File: src/rtl/alu_pkg.sv
// Shared types for the handshaked sequential ALU: opcodes, FSM states,
// and small opcode classification helpers.
package alu_pkg;

    localparam int OP_W = 4;

    typedef enum logic [OP_W-1:0] {
        OP_ADD = 4'd0,
        OP_SUB = 4'd1,
        OP_MUL = 4'd2,
        OP_DIV = 4'd3,
        OP_MOD = 4'd4,
        OP_AND = 4'd5,
        OP_OR  = 4'd6,
        OP_XOR = 4'd7,
        OP_SHL = 4'd8,
        OP_SHR = 4'd9
    } alu_op_e;

    typedef enum logic [1:0] {
        IDLE = 2'd0,
        EXEC = 2'd1,
        ITER = 2'd2,
        DONE = 2'd3
    } alu_state_e;

    // Ops that use the restoring divider.
    function automatic logic is_div_op(input logic [OP_W-1:0] op);
        return (op == OP_DIV) || (op == OP_MOD);
    endfunction

    // Ops that take one iteration per operand bit.
    function automatic logic is_iter_op(input logic [OP_W-1:0] op);
        return (op == OP_MUL) || is_div_op(op);
    endfunction

endpackage

File: src/rtl/alu_seq_divider.sv
// Restoring divider, one quotient bit per step. i_start loads the operands,
// each i_step retires one bit. o_quot/o_rem show the values *after* the
// current step so the owner can capture the final answer on the last step,
// flagged by o_done. Divide-by-zero is resolved by the owner.
module alu_seq_divider
    import alu_pkg::*;
#(
    parameter int WIDTH = 4
) (
    input  logic             clk,
    input  logic             rst,
    input  logic             i_start,
    input  logic             i_step,
    input  logic [WIDTH-1:0] i_a,
    input  logic [WIDTH-1:0] i_b,
    output logic [WIDTH-1:0] o_quot,
    output logic [WIDTH-1:0] o_rem,
    output logic             o_done
);

    localparam int CNT_W = (WIDTH > 1) ? $clog2(WIDTH) : 1;

    logic [WIDTH-1:0] r_q;
    logic [WIDTH-1:0] r_rem;
    logic [WIDTH-1:0] r_div;
    logic [CNT_W-1:0] r_cnt;
    logic             r_busy;

    logic [WIDTH:0]   w_shift;
    logic [WIDTH-1:0] w_diff;
    logic             w_borrow;

    // Partial remainder shifted left with the next dividend bit; the true
    // difference is always below the divisor, so WIDTH bits hold it.
    assign w_shift  = {r_rem, r_q[WIDTH-1]};
    assign w_borrow = (w_shift < {1'b0, r_div});
    assign w_diff   = w_shift[WIDTH-1:0] - r_div;
    assign o_quot   = {r_q[WIDTH-2:0], ~w_borrow};
    assign o_rem    = w_borrow ? w_shift[WIDTH-1:0] : w_diff;
    assign o_done   = r_busy && (r_cnt == '0);

    // Load on start, then retire one quotient bit per step.
    always_ff @(posedge clk) begin
        if (rst) begin
            r_q    <= '0;
            r_rem  <= '0;
            r_div  <= '0;
            r_cnt  <= '0;
            r_busy <= 1'b0;
        end else if (i_start) begin
            r_q    <= i_a;
            r_rem  <= '0;
            r_div  <= i_b;
            r_cnt  <= CNT_W'(WIDTH - 1);
            r_busy <= 1'b1;
        end else if (i_step && r_busy) begin
            r_q   <= o_quot;
            r_rem <= o_rem;
            if (r_cnt == '0) begin
                r_busy <= 1'b0;
            end else begin
                r_cnt <= r_cnt - 1'b1;
            end
        end
    end

endmodule

File: src/rtl/alu_seq.sv
// Handshaked multi-cycle ALU. One request in (valid/ready), one response out
// (valid/ready). Single-cycle ops answer 2 cycles after accept, MUL/DIV/MOD
// after WIDTH+1. Define ALU_SEQ_DBZ_ERR_EN to add rsp_err (divide by zero or
// unsupported opcode).
//
// Handshake: a transfer happens on a rising edge where valid and ready are
// both high; valid, once raised, holds its payload stable until that edge.
module alu_seq
    import alu_pkg::*;
#(
    parameter int WIDTH = 4
) (
    input  logic               clk,
    input  logic               rst,
    input  logic               req_valid,
    output logic               req_ready,
    input  logic [WIDTH-1:0]   req_a,
    input  logic [WIDTH-1:0]   req_b,
    input  logic [OP_W-1:0]    req_op,
    output logic               rsp_valid,
    input  logic               rsp_ready,
    output logic [2*WIDTH-1:0] rsp_result,
    output logic               rsp_n,
    output logic               rsp_z,
    output logic               rsp_c,
    output logic               rsp_v,
`ifdef ALU_SEQ_DBZ_ERR_EN
    output logic               rsp_err,
`endif
    output alu_state_e         dbg_state
);

    localparam int CNT_W = (WIDTH > 1) ? $clog2(WIDTH) : 1;

    alu_state_e         r_state;
    logic               r_req_ready;
    logic               r_rsp_valid;
    logic [2*WIDTH-1:0] r_result;
    logic               r_n, r_z, r_c, r_v;
    logic [WIDTH-1:0]   r_a, r_b;
    logic [OP_W-1:0]    r_op;
    logic [CNT_W-1:0]   r_cnt;
    logic [2*WIDTH-1:0] r_acc;
    logic [2*WIDTH-1:0] r_mcand;
    logic [WIDTH-1:0]   r_mplier;

    logic               w_accept;
    logic               w_div_done;
    logic               w_iter_last;
    logic [WIDTH-1:0]   w_quot, w_rem;
    logic [WIDTH:0]     w_sum;
    logic [WIDTH-1:0]   w_diff;
    logic               w_shift_big;
    logic [2*WIDTH-1:0] w_mul_next;
    logic [2*WIDTH-1:0] w_result;
    logic               w_n, w_z, w_c, w_v;

    assign w_accept    = req_valid && r_req_ready;
    assign w_sum       = {1'b0, r_a} + {1'b0, r_b};
    assign w_diff      = r_a - r_b;
    assign w_shift_big = (32'(r_b) >= 32'(WIDTH));
    assign w_mul_next  = r_acc + (r_mplier[0] ? r_mcand : '0);
    assign w_iter_last = is_div_op(r_op) ? w_div_done : (r_cnt == '0);

    alu_seq_divider #(.WIDTH(WIDTH)) u_div (
        .clk     (clk),
        .rst     (rst),
        .i_start (w_accept && is_div_op(req_op)),
        .i_step  ((r_state == ITER) && is_div_op(r_op)),
        .i_a     (req_a),
        .i_b     (req_b),
        .o_quot  (w_quot),
        .o_rem   (w_rem),
        .o_done  (w_div_done)
    );

    // Response value for the registered operands; captured by EXEC or the
    // last ITER cycle.
    always_comb begin
        w_result = '0;
        w_c      = 1'b0;
        w_v      = 1'b0;
        case (r_op)
            OP_ADD: begin
                w_result[WIDTH-1:0] = w_sum[WIDTH-1:0];
                w_c = w_sum[WIDTH];
                w_v = (r_a[WIDTH-1] == r_b[WIDTH-1]) && (w_sum[WIDTH-1] != r_a[WIDTH-1]);
            end
            OP_SUB: begin
                w_result[WIDTH-1:0] = w_diff;
                w_c = (r_a < r_b);
                w_v = (r_a[WIDTH-1] != r_b[WIDTH-1]) && (w_diff[WIDTH-1] != r_a[WIDTH-1]);
            end
            OP_MUL: w_result = w_mul_next;
            OP_DIV: w_result[WIDTH-1:0] = (r_b == '0) ? '1 : w_quot;
            OP_MOD: w_result[WIDTH-1:0] = (r_b == '0) ? r_a : w_rem;
            OP_AND: w_result[WIDTH-1:0] = r_a & r_b;
            OP_OR:  w_result[WIDTH-1:0] = r_a | r_b;
            OP_XOR: w_result[WIDTH-1:0] = r_a ^ r_b;
            OP_SHL: w_result[WIDTH-1:0] = w_shift_big ? '0 : (r_a << r_b);
            OP_SHR: w_result[WIDTH-1:0] = w_shift_big ? '0 : (r_a >> r_b);
            default: ;
        endcase
    end

    assign w_z = (w_result == '0);
    assign w_n = (r_op == OP_MUL) ? w_result[2*WIDTH-1] : w_result[WIDTH-1];

`ifdef ALU_SEQ_DBZ_ERR_EN
    logic r_err;
    logic w_err;
    assign w_err   = (is_div_op(r_op) && (r_b == '0)) || (r_op > OP_SHR);
    assign rsp_err = r_err;

    // Error flag captured alongside the response.
    always_ff @(posedge clk) begin
        if (rst) begin
            r_err <= 1'b0;
        end else if (((r_state == EXEC) || ((r_state == ITER) && w_iter_last))) begin
            r_err <= w_err;
        end
    end
`endif

    // Control FSM with registered handshake outputs and iterative multiplier.
    always_ff @(posedge clk) begin
        if (rst) begin
            r_state     <= IDLE;
            r_req_ready <= 1'b1;
            r_rsp_valid <= 1'b0;
            r_result    <= '0;
            {r_n, r_z, r_c, r_v} <= 4'b0000;
            r_a         <= '0;
            r_b         <= '0;
            r_op        <= '0;
            r_cnt       <= '0;
            r_acc       <= '0;
            r_mcand     <= '0;
            r_mplier    <= '0;
        end else begin
            case (r_state)
                IDLE: begin
                    if (w_accept) begin
                        r_a         <= req_a;
                        r_b         <= req_b;
                        r_op        <= req_op;
                        r_req_ready <= 1'b0;
                        if (is_iter_op(req_op)) begin
                            r_state  <= ITER;
                            r_cnt    <= CNT_W'(WIDTH - 1);
                            r_acc    <= '0;
                            r_mcand  <= {{WIDTH{1'b0}}, req_a};
                            r_mplier <= req_b;
                        end else begin
                            r_state <= EXEC;
                        end
                    end
                end
                EXEC: begin
                    r_result    <= w_result;
                    {r_n, r_z, r_c, r_v} <= {w_n, w_z, w_c, w_v};
                    r_rsp_valid <= 1'b1;
                    r_state     <= DONE;
                end
                ITER: begin
                    r_acc    <= w_mul_next;
                    r_mcand  <= r_mcand << 1;
                    r_mplier <= r_mplier >> 1;
                    if (w_iter_last) begin
                        r_result    <= w_result;
                        {r_n, r_z, r_c, r_v} <= {w_n, w_z, w_c, w_v};
                        r_rsp_valid <= 1'b1;
                        r_state     <= DONE;
                    end else begin
                        r_cnt <= r_cnt - 1'b1;
                    end
                end
                DONE: begin
                    if (rsp_ready) begin
                        r_rsp_valid <= 1'b0;
                        r_req_ready <= 1'b1;
                        r_state     <= IDLE;
                    end
                end
                default: r_state <= IDLE;
            endcase
        end
    end

    assign req_ready  = r_req_ready;
    assign rsp_valid  = r_rsp_valid;
    assign rsp_result = r_result;
    assign rsp_n      = r_n;
    assign rsp_z      = r_z;
    assign rsp_c      = r_c;
    assign rsp_v      = r_v;
    assign dbg_state  = r_state;

endmodule

File: config.mk
export PLATFORM = asap7
export DESIGN_NAME = alu_seq
export DESIGN_NICKNAME = d
export VERILOG_FILES = /design/src/rtl/alu_pkg.sv /design/src/rtl/alu_seq_divider.sv /design/src/rtl/alu_seq.sv
export SDC_FILE = /design/constraint.sdc
export NUM_CORES = 1
export LEC_CHECK = 0
export ABC_AREA = 1
export BUFFER_PORTS_ARGS = -buffer_cell BUFx3_ASAP7_75t_R
export CAP_MARGIN = 10
export CORE_MARGIN = 3
export CORE_UTILIZATION = 56
export CORNER = TC
export DETAILED_ROUTE_END_ITERATION = 10
export PLACE_DENSITY = 0.72
export SYNTH_ARGS = -nofsm -noshare
export SYNTH_HDL_FRONTEND = slang
export SYNTH_SLANG_ARGS = --single-unit
File: constraint.sdc
# times in ps, capacitances in fF
create_clock -name clk -period 1060 [get_ports clk]
set_input_delay 106 -clock clk [delete_from_list [all_inputs] [get_ports clk]]
set_output_delay 106 -clock clk [all_outputs]
set_load 2 [all_outputs]
; ---- Word-level counts from Yosys, hierarchy flattened
; Cells that the tools add are included.
[totals]
reg_bits = 65
in_bits = 16
output_inout_bits = 16
[classes]
addsub = 6
magnitude_cmp = 3
eq_ne = 25
n_shift = 2
mux = 54
bitwise_logic = 4
reduce_logical = 32
[ops]
columns = cell, count
row1 = $mux 8, 6
row2 = $pmux 8 s2, 3
row3 = $mux 4, 10
row4 = $pmux 4 s10, 1
row5 = $eq 4x3->1 const B, 5
row6 = $mux 2, 10
row7 = $eq 4x2->1 const B, 4
row8 = $pmux 1 s2, 7
row9 = $mux 1, 13
row10 = $reduce_and 3->1, 4
row11 = $ne 2x2->1 const B, 5
row12 = $reduce_bool 2->1, 5
row13 = $add 8x8->8, 1
row14 = $eq 4x4->1 const B, 2
row15 = $logic_not 4->1, 2
row16 = $logic_not 8->1, 1
row17 = $pmux 2 s4, 1
row18 = $pmux 4 s2, 1
row19 = $reduce_and 2->1, 4
row20 = $sub 4x4->4, 2
row21 = $logic_and 1x1->1, 7
row22 = $logic_not 2->1, 3
row23 = $add 4x4->5, 1
row24 = $lt 5x4->1, 1
row25 = other kinds (21), 27

; ---- Depth between registers and ports, before layout
; Gate-level depths: netlist (run 1).
[logic_depth]
ltp_word = 7
depth_mapped = 15
mapped_depth_nobuf = 14

; ---- Modules after synthesis
; Synthesis (run 1) repeated with hierarchy kept, for this count alone.
[hier_totals]
hier_cells = 637
hier_area_um2 = 73.046
[by_module_without_submodules]
columns = module, instances, cells_each, area_per_inst_um2, seq_area_each_um2
row1 = alu_seq, 1, 513, 58.859, 14.580
row2 = alu_seq_divider, 1, 124, 14.186, 4.374

; ---- Least setup slack after synthesis (run 1)
; OpenSTA, ideal clock, no wires.
[synth_path]
path_type = register to register
startpoint = register r_b[1]
endpoint = register r_result[3] (netlist: rsp_result[3])
setup_ps = 17.2
arrival_ps = 356.5
slack_ps = 686.2
path_stages_with_launch = 14
path_buffers = 1
period_less_slack_ps = 373.8
path_cell_list = DFFHQNx1 > BUFx3 > INVx1 > FAx1 > FAx1 > INVx1 > NAND2x1 > AOI21x1 > NOR3x1 > NAND3x1 > NOR2x1 > NOR2x1 > AO21x1 > AND2x2
[synth_via]
elab_chain_len = 5
[synth_lines]
columns = item, line_no
row1 = "start, declared", alu_seq.sv:40  ; logic [WIDTH-1:0] r_a, r_b;
row2 = "start signal, assigned", alu_seq.sv:145  ; r_b <= req_b;
row3 = $ge 4x3->1 (tied with other cells), alu_seq.sv:61  ; assign w_shift_big = (32'(r_b) >= 32'(WIDTH));
row4 = $mux 4 (on tied branches), n/a
row5 = $pmux 4 s10 (*), alu_seq.sv:83  ; case (r_op)
row6 = $mux 8, alu_seq.sv:169  ; if (w_iter_last) begin
row7 = $pmux 8 s2 (*), alu_seq.sv:141  ; case (r_state)
row8 = "end signal, assigned", alu_seq.sv:160  ; r_result <= w_result;
row9 = "end signal, assigned", alu_seq.sv:170  ; r_result <= w_result;
row10 = "end, declared", alu_seq.sv:38  ; logic [2*WIDTH-1:0] r_result;
; Mark *: on every way between the ends. The rest lies on a longest branch, timed or not. The select of a mux whose other input is x is not followed.
; A chain may end at the register's enable or synchronous reset.

; ---- Worst setup path after layout (run 1)
[layout_path]
startpoint = register r_mplier[0]
endpoint = register r_result[3] (netlist: rsp_result[3])
[layout_via]
elab_chain_len = 5
[layout_lines]
columns = item, line_no
row1 = "start, declared", alu_seq.sv:45  ; logic [WIDTH-1:0] r_mplier;
row2 = "start signal, assigned", alu_seq.sv:153  ; r_mplier <= req_b;
row3 = "start signal, assigned", alu_seq.sv:168  ; r_mplier <= r_mplier >> 1;
row4 = $mux 8 (*), alu_seq.sv:62  ; assign w_mul_next = r_acc + (r_mplier[0] ? r_mcand : '0);
row5 = $add 8x8->8 (*), alu_seq.sv:62
row6 = $pmux 4 s10 (*), alu_seq.sv:83
row7 = $mux 8, alu_seq.sv:169
row8 = $pmux 8 s2 (*), alu_seq.sv:141
; Marked as above.

==> impl_metrics.py, run 1 <==
metrics = {
    "routing": {
        "num_vias": 4794,
        "wl_um": 1330,
        "wl_per_cell_um": 1.962,
        "drc": 0,
        "drtPass1Iterations": 4,
        "drtIter0Drc": 118,
        "via_per_inst": 7.071,
        "antenna_left": 0,
    },
    "run_status": {
        "status": "finished clean",
    },
    "final_layout": {
        "layout-drive-gt1-share_pct": 29.17,
        "layout_commonest_cell": "INVx1",
        "fillers": 636,
        "final_area_um2": 72.43,
        "nNetsFinal": 619,
        "area_growth_pct": 7.161,
        "final_cell_mix": "INVx1, NAND2x1, DFFHQNx1",
        "n_antenna_cell": 0,
    },
    "critical_path": {
        "critPathMostFrequentCell": "NOR2x1",
        "cp_cell_sequence": "NOR2x1, AOI22x1, OAI21x1, INVx1, FAx1, INVx1, OAI21x1, NOR3x1, NAND3x1, NOR2x1, NOR2x1, AO21x1, AND2x2",
        "startpoint_type": "flip-flop",
        "slowest_delay_ps": 105,
        "crit_type": "reg2reg",
        "cpMaxStageDelayCell": "DFFHQNx1",
        "cp_top_family": "simple AND/OR/NAND/NOR gates",
        "endpoint_kind": "flip-flop",
        "crit_path_max_fanout": 10,
        "required_ps": 1111,
        "crit_arrival_ps": 513,
        "worstPathBufferInverterCount": 2,
    },
    "die": {
        "core_um2": 115.4,
        "row_count": 39,
        "dieArea_um2": 288.5,
        "fp.dieH_um": 16.99,
        "io_pins": 32,
        "initial_core_util_pct": 58.56,
        "die_w_um": 16.99,
    },
    "synth": {
        "synth.distinct_cells": 34,
        "avgSynthCellArea_um2": 0.1176,
        "syn_inst": 575,
        "syn_nets": 599,
        "ys_seq_area_share_pct": 28.04,
        "yosys.area_share.xor_xnor_pct": 2.847,
        "synth-compound-area-share_pct": 30.97,
        "syn-cell-area_um2": 67.59,
        "synth_seq_cells": 65,
        "synth_comb_area_leader": "compound AO/OA/AOI/OAI gates",
        "yosys_warnings": 1,
        "synthSimpleGateAreaFrac_pct": 27.42,
        "synth-adder-area-share_pct": 2.416,
    },
    "sta": {
        "maxSlewViolCount": 0,
        "clock_skew_ps": 3.554,
        "max_freq_mhz": 2165,
        "hold_viol": 0,
        "holdWs_ps": 52.83,
        "slew_headroom_pct": 19.52,
        "setup_tns_ps": 0,
        "worst_pin_slew_ps": 257.5,
        "finalCritPeriodShare_pct": 43.57,
        "finalSetupViolations": 0,
        "period_needed_ps": 461.9,
        "rsz0062_at_grt": "no",
    },
    "cts": {
        "cts_hold_buf": 0,
        "postCtsSetupBuffers": 0,
        "ctsResizeCount": 0,
        "cts-root-buf": "BUFx4",
        "cts_tree": "built",
        "numCtsBuffers": 9,
        "clock_latency_ps": 63,
        "htreeDepth": 3,
        "clkSinkCount": 65,
        "clk_path_buf_depth": 2,
        "clkSlewWorstSetupHoldPaths_ps": 22,
    },
    "global_route": {
        "grt_first_pass_wirelength_um": 2120,
        "grt_overflow": 0,
        "grt_pass1_vias": 4242,
        "track_usage_pct": 5.639,
        "grt_start_max_net_pins": 38,
    },
    "power": {
        "vdd_drop_max_mv": 2.930,
        "p_leak_nw": 63.91,
        "total_power_mw": 0.3990,
        "p_per_area_nw_per_um2": 5509,
    },
    "placed_design": {
        "gp_congestion": 0.5370,
        "dp_hpwl_um": 1042,
        "placed_cell_area_um2": 70.67,
        "io_buffers": 31,
    },
    "min_path": {
        "hold_class": "reg2reg",
    },
    "run": {
        "drv_cap": 0,
    },
}
[synth_stat cells, drive strengths merged]
cell	number	area, um2
OAI22	1	0.1458
OA211	12	1.400
XNOR2	3	0.4811
AO221	2	0.2916
AOI21	37	4.316
AOI22	4	0.5832
NAND3	10	1.604
OR4	1	0.1021
AO32	2	0.2333
BUF	22	1.910
AND3	6	0.5249
AND4	1	0.1021
XOR2	9	1.443
OAI21	24	2.799
AND2	29	2.595
FA	8	1.633
NAND2	73	6.503
OR3	6	0.5249
INV	83	3.703
AOI211	5	0.8748
AO22	3	0.3937
NOR3	7	1.123
OA21	61	6.226
OR2	2	0.1750
AO21	42	3.674
DFFHQN	65	18.95
NOR2	57	5.278
[worst paths after layout]
kind                                      to                      from  slack, ps  depth (start not counted)
hold / removal      r_mplier[2]$_SDFFE_PP0P_  r_mplier[2]$_SDFFE_PP0P_         53                          1
setup / recovery  rsp_result[3]$_SDFFE_PP0P_  r_mplier[0]$_SDFFE_PP0P_        598                         13
setup reg to reg  rsp_result[3]$_SDFFE_PP0P_  r_mplier[0]$_SDFFE_PP0P_        598                         13
hold reg to reg     r_mplier[2]$_SDFFE_PP0P_  r_mplier[2]$_SDFFE_PP0P_         53                          1
[cells by family after synthesis]
| group | after synthesis |
|---|---|
| and+or+nand+nor | 192 |
| buffers and inverters | 105 |
| adders and majority gates | 8 |
| AOI/OAI and AO/OA | 193 |
| DFF | 65 |
| xor gates and xnor gates | 12 |
[sequential cells by signal, summed over array words and instances, names as in the netlist]
signal / cells
u_div.r_div: 4
r_b: 4
u_div.r_q: 4
u_div.r_cnt: 2
rsp_z: 1
dbg_state: 2
rsp_valid: 1
r_mplier: 4
u_div.r_rem: 4
r_mcand: 8
rsp_c: 1
rsp_result: 8
req_ready: 1
r_op: 4
r_acc: 8
r_a: 4
u_div.r_busy: 1
rsp_v: 1
rsp_n: 1
r_cnt: 2
[power by group]
group	switching (mW)	internal [mW]	leakage (nW)
Sequential	0.0236	0.110	14.5
Combinational	0.123	0.0874	47.2
Clock	0.0277	0.0270	2.17
[layout make-up]
class                   instances  area, um2  area share, %
flip-flops and latches         65      18.95          26.17
multi-input cells             405      43.03          59.40
repair buffers                 31      2.712          3.744
inverters                      83      3.703          5.113
well taps                      78      2.274          3.140
clock buffers                  13      1.516          2.093
clock inverters                 3     0.2479         0.3422
[stage by stage]
stage          util, %  instances  worst slack, ps
2_1_floorplan        -        575            686.2
3_3_place_gp     61.22        662            550.9
3_5_place_dp     61.22        662            549.6
4_1_cts          62.75        678            601.0
5_1_grt          62.75        678            581.0
6_report         62.75        678            598.1
[metal layers]
layer	global-route usage [%]	routed length [um]
M2	13.70	562
M3	10.57	627
M4	1.678	115
M5	1.358	24
M6	0	0
M7	0	0
(Power assumes the default switching activity.)
==> run 2, diff against run 1 <==
--- a/config.mk
+++ b/config.mk
@@ -12,7 +12,7 @@
 export CORE_UTILIZATION = 56
 export CORNER = TC
 export DETAILED_ROUTE_END_ITERATION = 10
-export PLACE_DENSITY = 0.72
+export PLACE_DENSITY = 0.75
 export SYNTH_ARGS = -nofsm -noshare
 export SYNTH_HDL_FRONTEND = slang
 export SYNTH_SLANG_ARGS = --single-unit
==> constraint.sdc (replaced) <==
# times in ps, capacitances in fF
create_clock -name clk -period 380 [get_ports clk]
set_input_delay 38 -clock clk [delete_from_list [all_inputs] [get_ports clk]]
set_output_delay 38 -clock clk [all_outputs]
set_load 2 [all_outputs]
==> run 2 against run 1 <==
Setup slack lost 590 ps. Sequential power increased to 2.7 times the previous value. Clock power increased to 3.1 times the previous value. Register-to-register slack worse by 590 ps. Clock skew rose by 0.76 ps. Sequential share of layout area is 1.4 points lower. Fmax up 26%. Combinational power rose to 3.1 times the previous value. Design area increased by 5.9%. Critical path type unchanged. Global-route usage grew 0.45 points. Critical path depth grew 1.
==> impl_metrics.py, run 2 (synthesized netlist as in run 1, its figures left out) <==
metrics = {
    "cts": {
        "cts_tree": "built",
        "htreeDepth": 3,
        "cts-root-buf": "BUFx4",
        "clkSlewWorstSetupHoldPaths_ps": 25,
        "clkSinkCount": 65,
        "clk_path_buf_depth": 2,
        "clock_latency_ps": 64,
        "numCtsBuffers": 9,
    },
    "placed_design": {
        "dp_hpwl_um": 1113,
        "io_buffers": 31,
        "placedCellCount": 682,
        "gp_congestion": 0.5945,
        "placed_cell_area_um2": 72.48,
    },
    "run": {
        "drv_cap": 0,
    },
    "final_layout": {
        "layout-drive-gt1-share_pct": 34.73,
        "layout_commonest_cell": "INVx1",
        "final_cells": 723,
        "area_growth_pct": 13.44,
        "nNetsFinal": 664,
        "n_antenna_cell": 0,
        "final_area_um2": 76.68,
        "fillers": 578,
        "final_cell_mix": "INVx1, NAND2x1, DFFHQNx1",
    },
    "sta": {
        "slew_headroom_pct": 66.06,
        "finalSetupViolations": 0,
        "worst_pin_slew_ps": 108.6,
        "max_freq_mhz": 2720,
        "period_needed_ps": 367.6,
        "clock_skew_ps": 4.318,
        "maxSlewViolCount": 0,
        "finalCritPeriodShare_pct": 96.73,
        "hold_viol": 0,
        "rsz0062_at_grt": "yes",
    },
    "routing": {
        "drtIter0Drc": 73,
        "drc": 0,
        "num_vias": 4984,
        "drtPass1Iterations": 3,
        "via_per_inst": 6.893,
        "wl_per_cell_um": 1.994,
        "antenna_left": 0,
        "wl_um": 1442,
    },
    "power": {
        "p_clk_share_pct": 14.6,
        "p_per_area_nw_per_um2": 15330,
        "vdd_drop_max_mv": 7.996,
        "power.internal_mw": 0.6708,
        "swShare_pct": 42.91,
        "sequentialPowerShare_pct": 30.5,
        "p_comb_share_pct": 54.9,
        "p_leak_nw": 70.92,
        "switchingPower_mw": 0.5043,
    },
    "critical_path": {
        "critPathMostFrequentCell": "NAND2x1",
        "cp_top_family": "simple AND/OR/NAND/NOR gates",
        "slowest_delay_ps": 78,
        "startpoint_type": "flip-flop",
        "worstPathBufferInverterCount": 1,
        "cp_cell_sequence": "BUFx6f, NOR2x1, XOR2x2, NAND2x1, OAI21x1, FAx1, XNOR2x2, NAND2x1, NAND2x1, NOR3x1, NAND2x1, NOR2x1, NAND2x1, AOI21x1",
        "required_ps": 430,
        "crit_arrival_ps": 417,
        "crit_path_max_fanout": 5,
        "cpMaxStageDelayCell": "DFFHQNx2",
        "crit_type": "reg2reg",
        "endpoint_kind": "flip-flop",
    },
    "run_status": {
        "status": "finished clean",
    },
    "die": {
        "core_um2": 115.4,
        "row_count": 39,
        "io_pins": 32,
        "initial_core_util_pct": 58.56,
        "die_w_um": 16.99,
        "dieArea_um2": 288.5,
        "fp.dieH_um": 16.99,
    },
    "global_route": {
        "grt_start_max_net_pins": 27,
        "grt_pass1_vias": 4595,
        "grt_overflow": 0,
        "track_usage_pct": 6.088,
        "grt_first_pass_wirelength_um": 2286,
    },
    "min_path": {
        "hold_class": "in2reg",
    },
}
==> run 2: cell count changes in the layout (fill, tap and decap cells not counted), moves of 2 or more <==
cell      previous run  this run
BUFx2                1        13
BUFx3               31        61
BUFx6f               0         2
DFFHQNx1            65        63
DFFHQNx2             0         2
==> run 2: power by group through the flow <==
stage	registers (mW)	logic (mW)	clock network, mW
after floorplan	0.359	0.531	0
after global placement	0.367	0.620	0
after detailed placement	0.368	0.626	0
after CTS	0.358	0.630	0.174
after global routing	0.363	0.677	0.182
final	0.359	0.645	0.171
==> run 2: worst paths after layout <==
check / slack, ps / from / cells after the start / end
worst min-delay path: 13 / req_b[3] / 3 / r_b[3]$_SDFFE_PP0P_
worst min register to register: 52 / r_mplier[1]$_SDFFE_PP0P_ / 1 / r_mplier[1]$_SDFFE_PP0P_
worst max-delay path: 12 / r_mplier[0]$_SDFFE_PP0P_ / 14 / rsp_z$_SDFFE_PP0P_
worst max register to register: 12 / r_mplier[0]$_SDFFE_PP0P_ / 14 / rsp_z$_SDFFE_PP0P_
==> run 2: timing repair <==
action                                 in CTS  in global routing
setup buffers                               0                 12
hold buffers                               13                  0
gates resized for setup                     0                  5
setup endpoints to repair                   1                  3
pin swaps                                   2                  8
endpoints found under the hold margin      17                  0
==> run 2: worst reg2reg max path, stage by stage (launching register included) <==
cell,delay [ps]
DFFHQNx2,78
BUFx6f,29
NOR2x1,20
XOR2x2,34
NAND2x1,17
OAI21x1,15
FAx1,25
XNOR2x2,43
NAND2x1,15
NAND2x1,14
NOR3x1,16
NAND2x1,13
NOR2x1,12
NAND2x1,11
AOI21x1,12
==> run 2: area by class of cell <==
type	instances	area, um2	area share [%]
clock buffers	12	1.677	2.187
well taps	78	2.274	2.966
clock inverters	4	0.3645	0.4754
flip-flops and latches	65	18.98	24.76
repair buffers	76	6.576	8.576
multi-input cells	405	43.08	56.19
inverters	83	3.718	4.849
==> run 2: through the flow <==
stage / total power, mW / setup WS [ps] / hold slack (ps) / TNS, ps / util, %
after global routing: 1.221 / -3.902 / 7.985 / -3.902 / 66.43
after detailed placement: 0.9932 / 1.007 / 52.74 / 0 / 62.79
after CTS: 1.162 / 0.1734 / 11.62 / 0 / 65.38
after floorplan: 0.8897 / 6.238 / 46.45 / 0 / -
final: 1.175 / 12.42 / 13.29 / 0 / 66.43
after global placement: 0.9870 / 9.262 / 52.18 / 0 / 62.79
==> run 2: per-layer routing <==
layer,routed length (um),up-vias,track usage (%),part of all wire [%]
M7,0,-,0,0
M6,0,0,0,0
M5,31,0,1.496,2.1
M4,147,29,1.951,10
M3,708,273,11.93,49
M2,555,2686,14.03,38
M1,-,1996,-,-
==> run 3, diff against run 2 <==
--- a/config.mk
+++ b/config.mk
@@ -8,9 +8,9 @@
 export ABC_AREA = 1
 export BUFFER_PORTS_ARGS = -buffer_cell BUFx3_ASAP7_75t_R
 export CAP_MARGIN = 10
-export CORE_MARGIN = 3
 export CORE_UTILIZATION = 56
 export CORNER = TC
+export CTS_CLUSTER_DIAMETER = 50
 export DETAILED_ROUTE_END_ITERATION = 10
 export PLACE_DENSITY = 0.75
 export SYNTH_ARGS = -nofsm -noshare
==> run 3 against run 2 <==
Sequential share of layout area rose by 0.13 points. Combinational power about the same. Flip-flop and latch count unchanged. Clock skew rose by 0.44 ps.
==> impl_metrics.py, run 3 (synthesized netlist as in run 1, its figures left out) <==
metrics = {
    "global_route": {
        "grt_pass1_vias": 4674,
        "grt_overflow": 0,
        "track_usage_pct": 9.918,
        "grt_start_max_net_pins": 38,
        "grt_first_pass_wirelength_um": 2140,
    },
    "final_layout": {
        "post-route-util_pct": 64.65,
        "layout-drive-gt1-share_pct": 34.17,
        "final_cells": 721,
        "n_antenna_cell": 0,
        "area_growth_pct": 12.68,
        "final_cell_mix": "INVx1, NAND2x1, DFFHQNx1",
        "layout_commonest_cell": "INVx1",
        "nNetsFinal": 661,
    },
    "placed_design": {
        "place_worst_setup_slack_ps": -9.897,
        "placedCellCount": 691,
        "io_buffers": 31,
        "dp_hpwl_um": 1039,
        "gp_congestion": 0.5665,
    },
    "cts": {
        "htreeDepth": 3,
        "clkSlewWorstSetupHoldPaths_ps": 21,
        "clock_latency_ps": 63,
        "cts_tree": "built",
        "cts-root-buf": "BUFx4",
        "clkSinkCount": 65,
        "numCtsBuffers": 9,
        "clk_path_buf_depth": 2,
    },
    "routing": {
        "wl_um": 1320,
        "drc": 0,
        "wl_m2_um": 491,
        "wl_per_cell_um": 1.831,
        "route.m4.wl_um": 119,
        "drtIter0Drc": 77,
        "drtPass1Iterations": 4,
        "dr_wl_m3_um": 677,
        "num_vias": 4980,
        "antenna_left": 0,
        "via_per_inst": 6.907,
    },
    "critical_path": {
        "worstPathBufferInverterCount": 3,
        "crit_type": "reg2reg",
        "cp_cell_sequence": "BUFx3, OR3x1, OAI21x1, INVx2, FAx1, INVx1, OAI21x1, NOR3x1, NAND3x1, NOR2x1, NOR2x1, AO21x1, AND2x2",
        "cpMaxStageDelayCell": "DFFHQNx1",
        "required_ps": 431,
        "startpoint_type": "flip-flop",
        "crit_start": "r_mplier[0]$_SDFFE_PP0P_",
        "crit_arrival_ps": 430,
        "reg2reg_from": "r_mplier[0]$_SDFFE_PP0P_",
        "crit_path_max_fanout": 5,
        "cp_top_family": "simple AND/OR/NAND/NOR gates",
        "slowest_delay_ps": 72,
        "endpoint_kind": "flip-flop",
    },
    "power": {
        "vdd_drop_max_mv": 10.26,
        "p_per_area_nw_per_um2": 15100,
        "total_power_mw": 1.150,
        "p_leak_nw": 69.87,
    },
    "sta": {
        "fin_ws_ps": 1.099,
        "slew_headroom_pct": 65.12,
        "rsz0062_at_grt": "yes",
        "clock_skew_ps": 4.762,
        "finalSetupViolations": 0,
        "setup_tns_ps": 0,
        "max_freq_mhz": 2639,
        "hold_viol": 0,
        "period_needed_ps": 378.9,
        "finalCritPeriodShare_pct": 99.71,
        "worst_pin_slew_ps": 111.6,
        "maxSlewViolCount": 0,
    },
    "die": {
        "core_um2": 117.8,
        "io_pins": 32,
        "fp.dieH_um": 12.99,
        "dieArea_um2": 168.6,
        "die_w_um": 12.99,
        "initial_core_util_pct": 57.38,
        "row_count": 40,
    },
    "run_status": {
        "status": "finished clean",
    },
    "min_path": {
        "hold_class": "in2reg",
        "worstHoldStart": "rst",
    },
    "run": {
        "drv_cap": 0,
    },
}
## run 3: cell types whose count changed in the layout (fill, tap and decap cells not counted), sizes merged
cell	before	now
INV	87	84
BUF	88	87
## run 3: where the power goes
group          internal [mW]  total, mW  switching [mW]
Sequential             0.306      0.359          0.0524
Clock                 0.0775      0.149          0.0715
Combinational          0.276      0.642           0.366
## run 3: stage by stage
stage	area, um2	hold slack (ps)
5_1_grt	76.17	11.59
2_1_floorplan	67.59	46.45
3_5_place_dp	73.15	52.85
6_report	76.17	13.69
3_3_place_gp	73.15	52.30
4_1_cts	75.86	0.08300
## run 3: layer usage
metal	share of wire (%)	GRT usage [%]
M7	0	0
M4	9.0	2.273
M6	0	0
M5	2.3	2.447
M2	37	22.66
M3	51	20.75
## run 3: repair_timing
| item | 4_1_cts | 5_1_grt |
|---|---|---|
| hold buffers | 10 | 3 |
| setup endpoints to repair | 2 | 3 |
| setup buffers | 1 | 1 |
| pin swaps | 3 | 9 |
| endpoints found under the hold margin | 10 | 3 |
| resized for setup | 3 | 0 |
## run 3: final cells by class
type | count | area (um2)
multi-input combinational | 405 | 43.14
fill | 636 | 41.64
sequential | 65 | 18.95
timing repair buffer | 73 | 6.313
inverter | 83 | 3.718
tap | 80 | 2.333
clock buffer | 14 | 1.633
clock inverter | 1 | 0.07290
## run 3: path summary, 6_finish.rpt
check | end | slack [ps] | depth (start not counted)
setup / recovery | rsp_result[3]$_SDFFE_PP0P_ | 1 | 13
hold / removal | u_div.r_cnt[1]$_SDFFE_PP0P_ | 14 | 2
setup reg to reg | rsp_result[3]$_SDFFE_PP0P_ | 1 | 13
hold reg to reg | r_mplier[1]$_SDFFE_PP0P_ | 52 | 1
## run 3: worst reg2reg max path: cells and delay by family, from the launching register on
family / cells / stage delay [ps]
compound gates: 3 / 50
fa+ha+maj: 1 / 53
buf+inv: 3 / 63
flops: 1 / 72
simple gates: 6 / 129
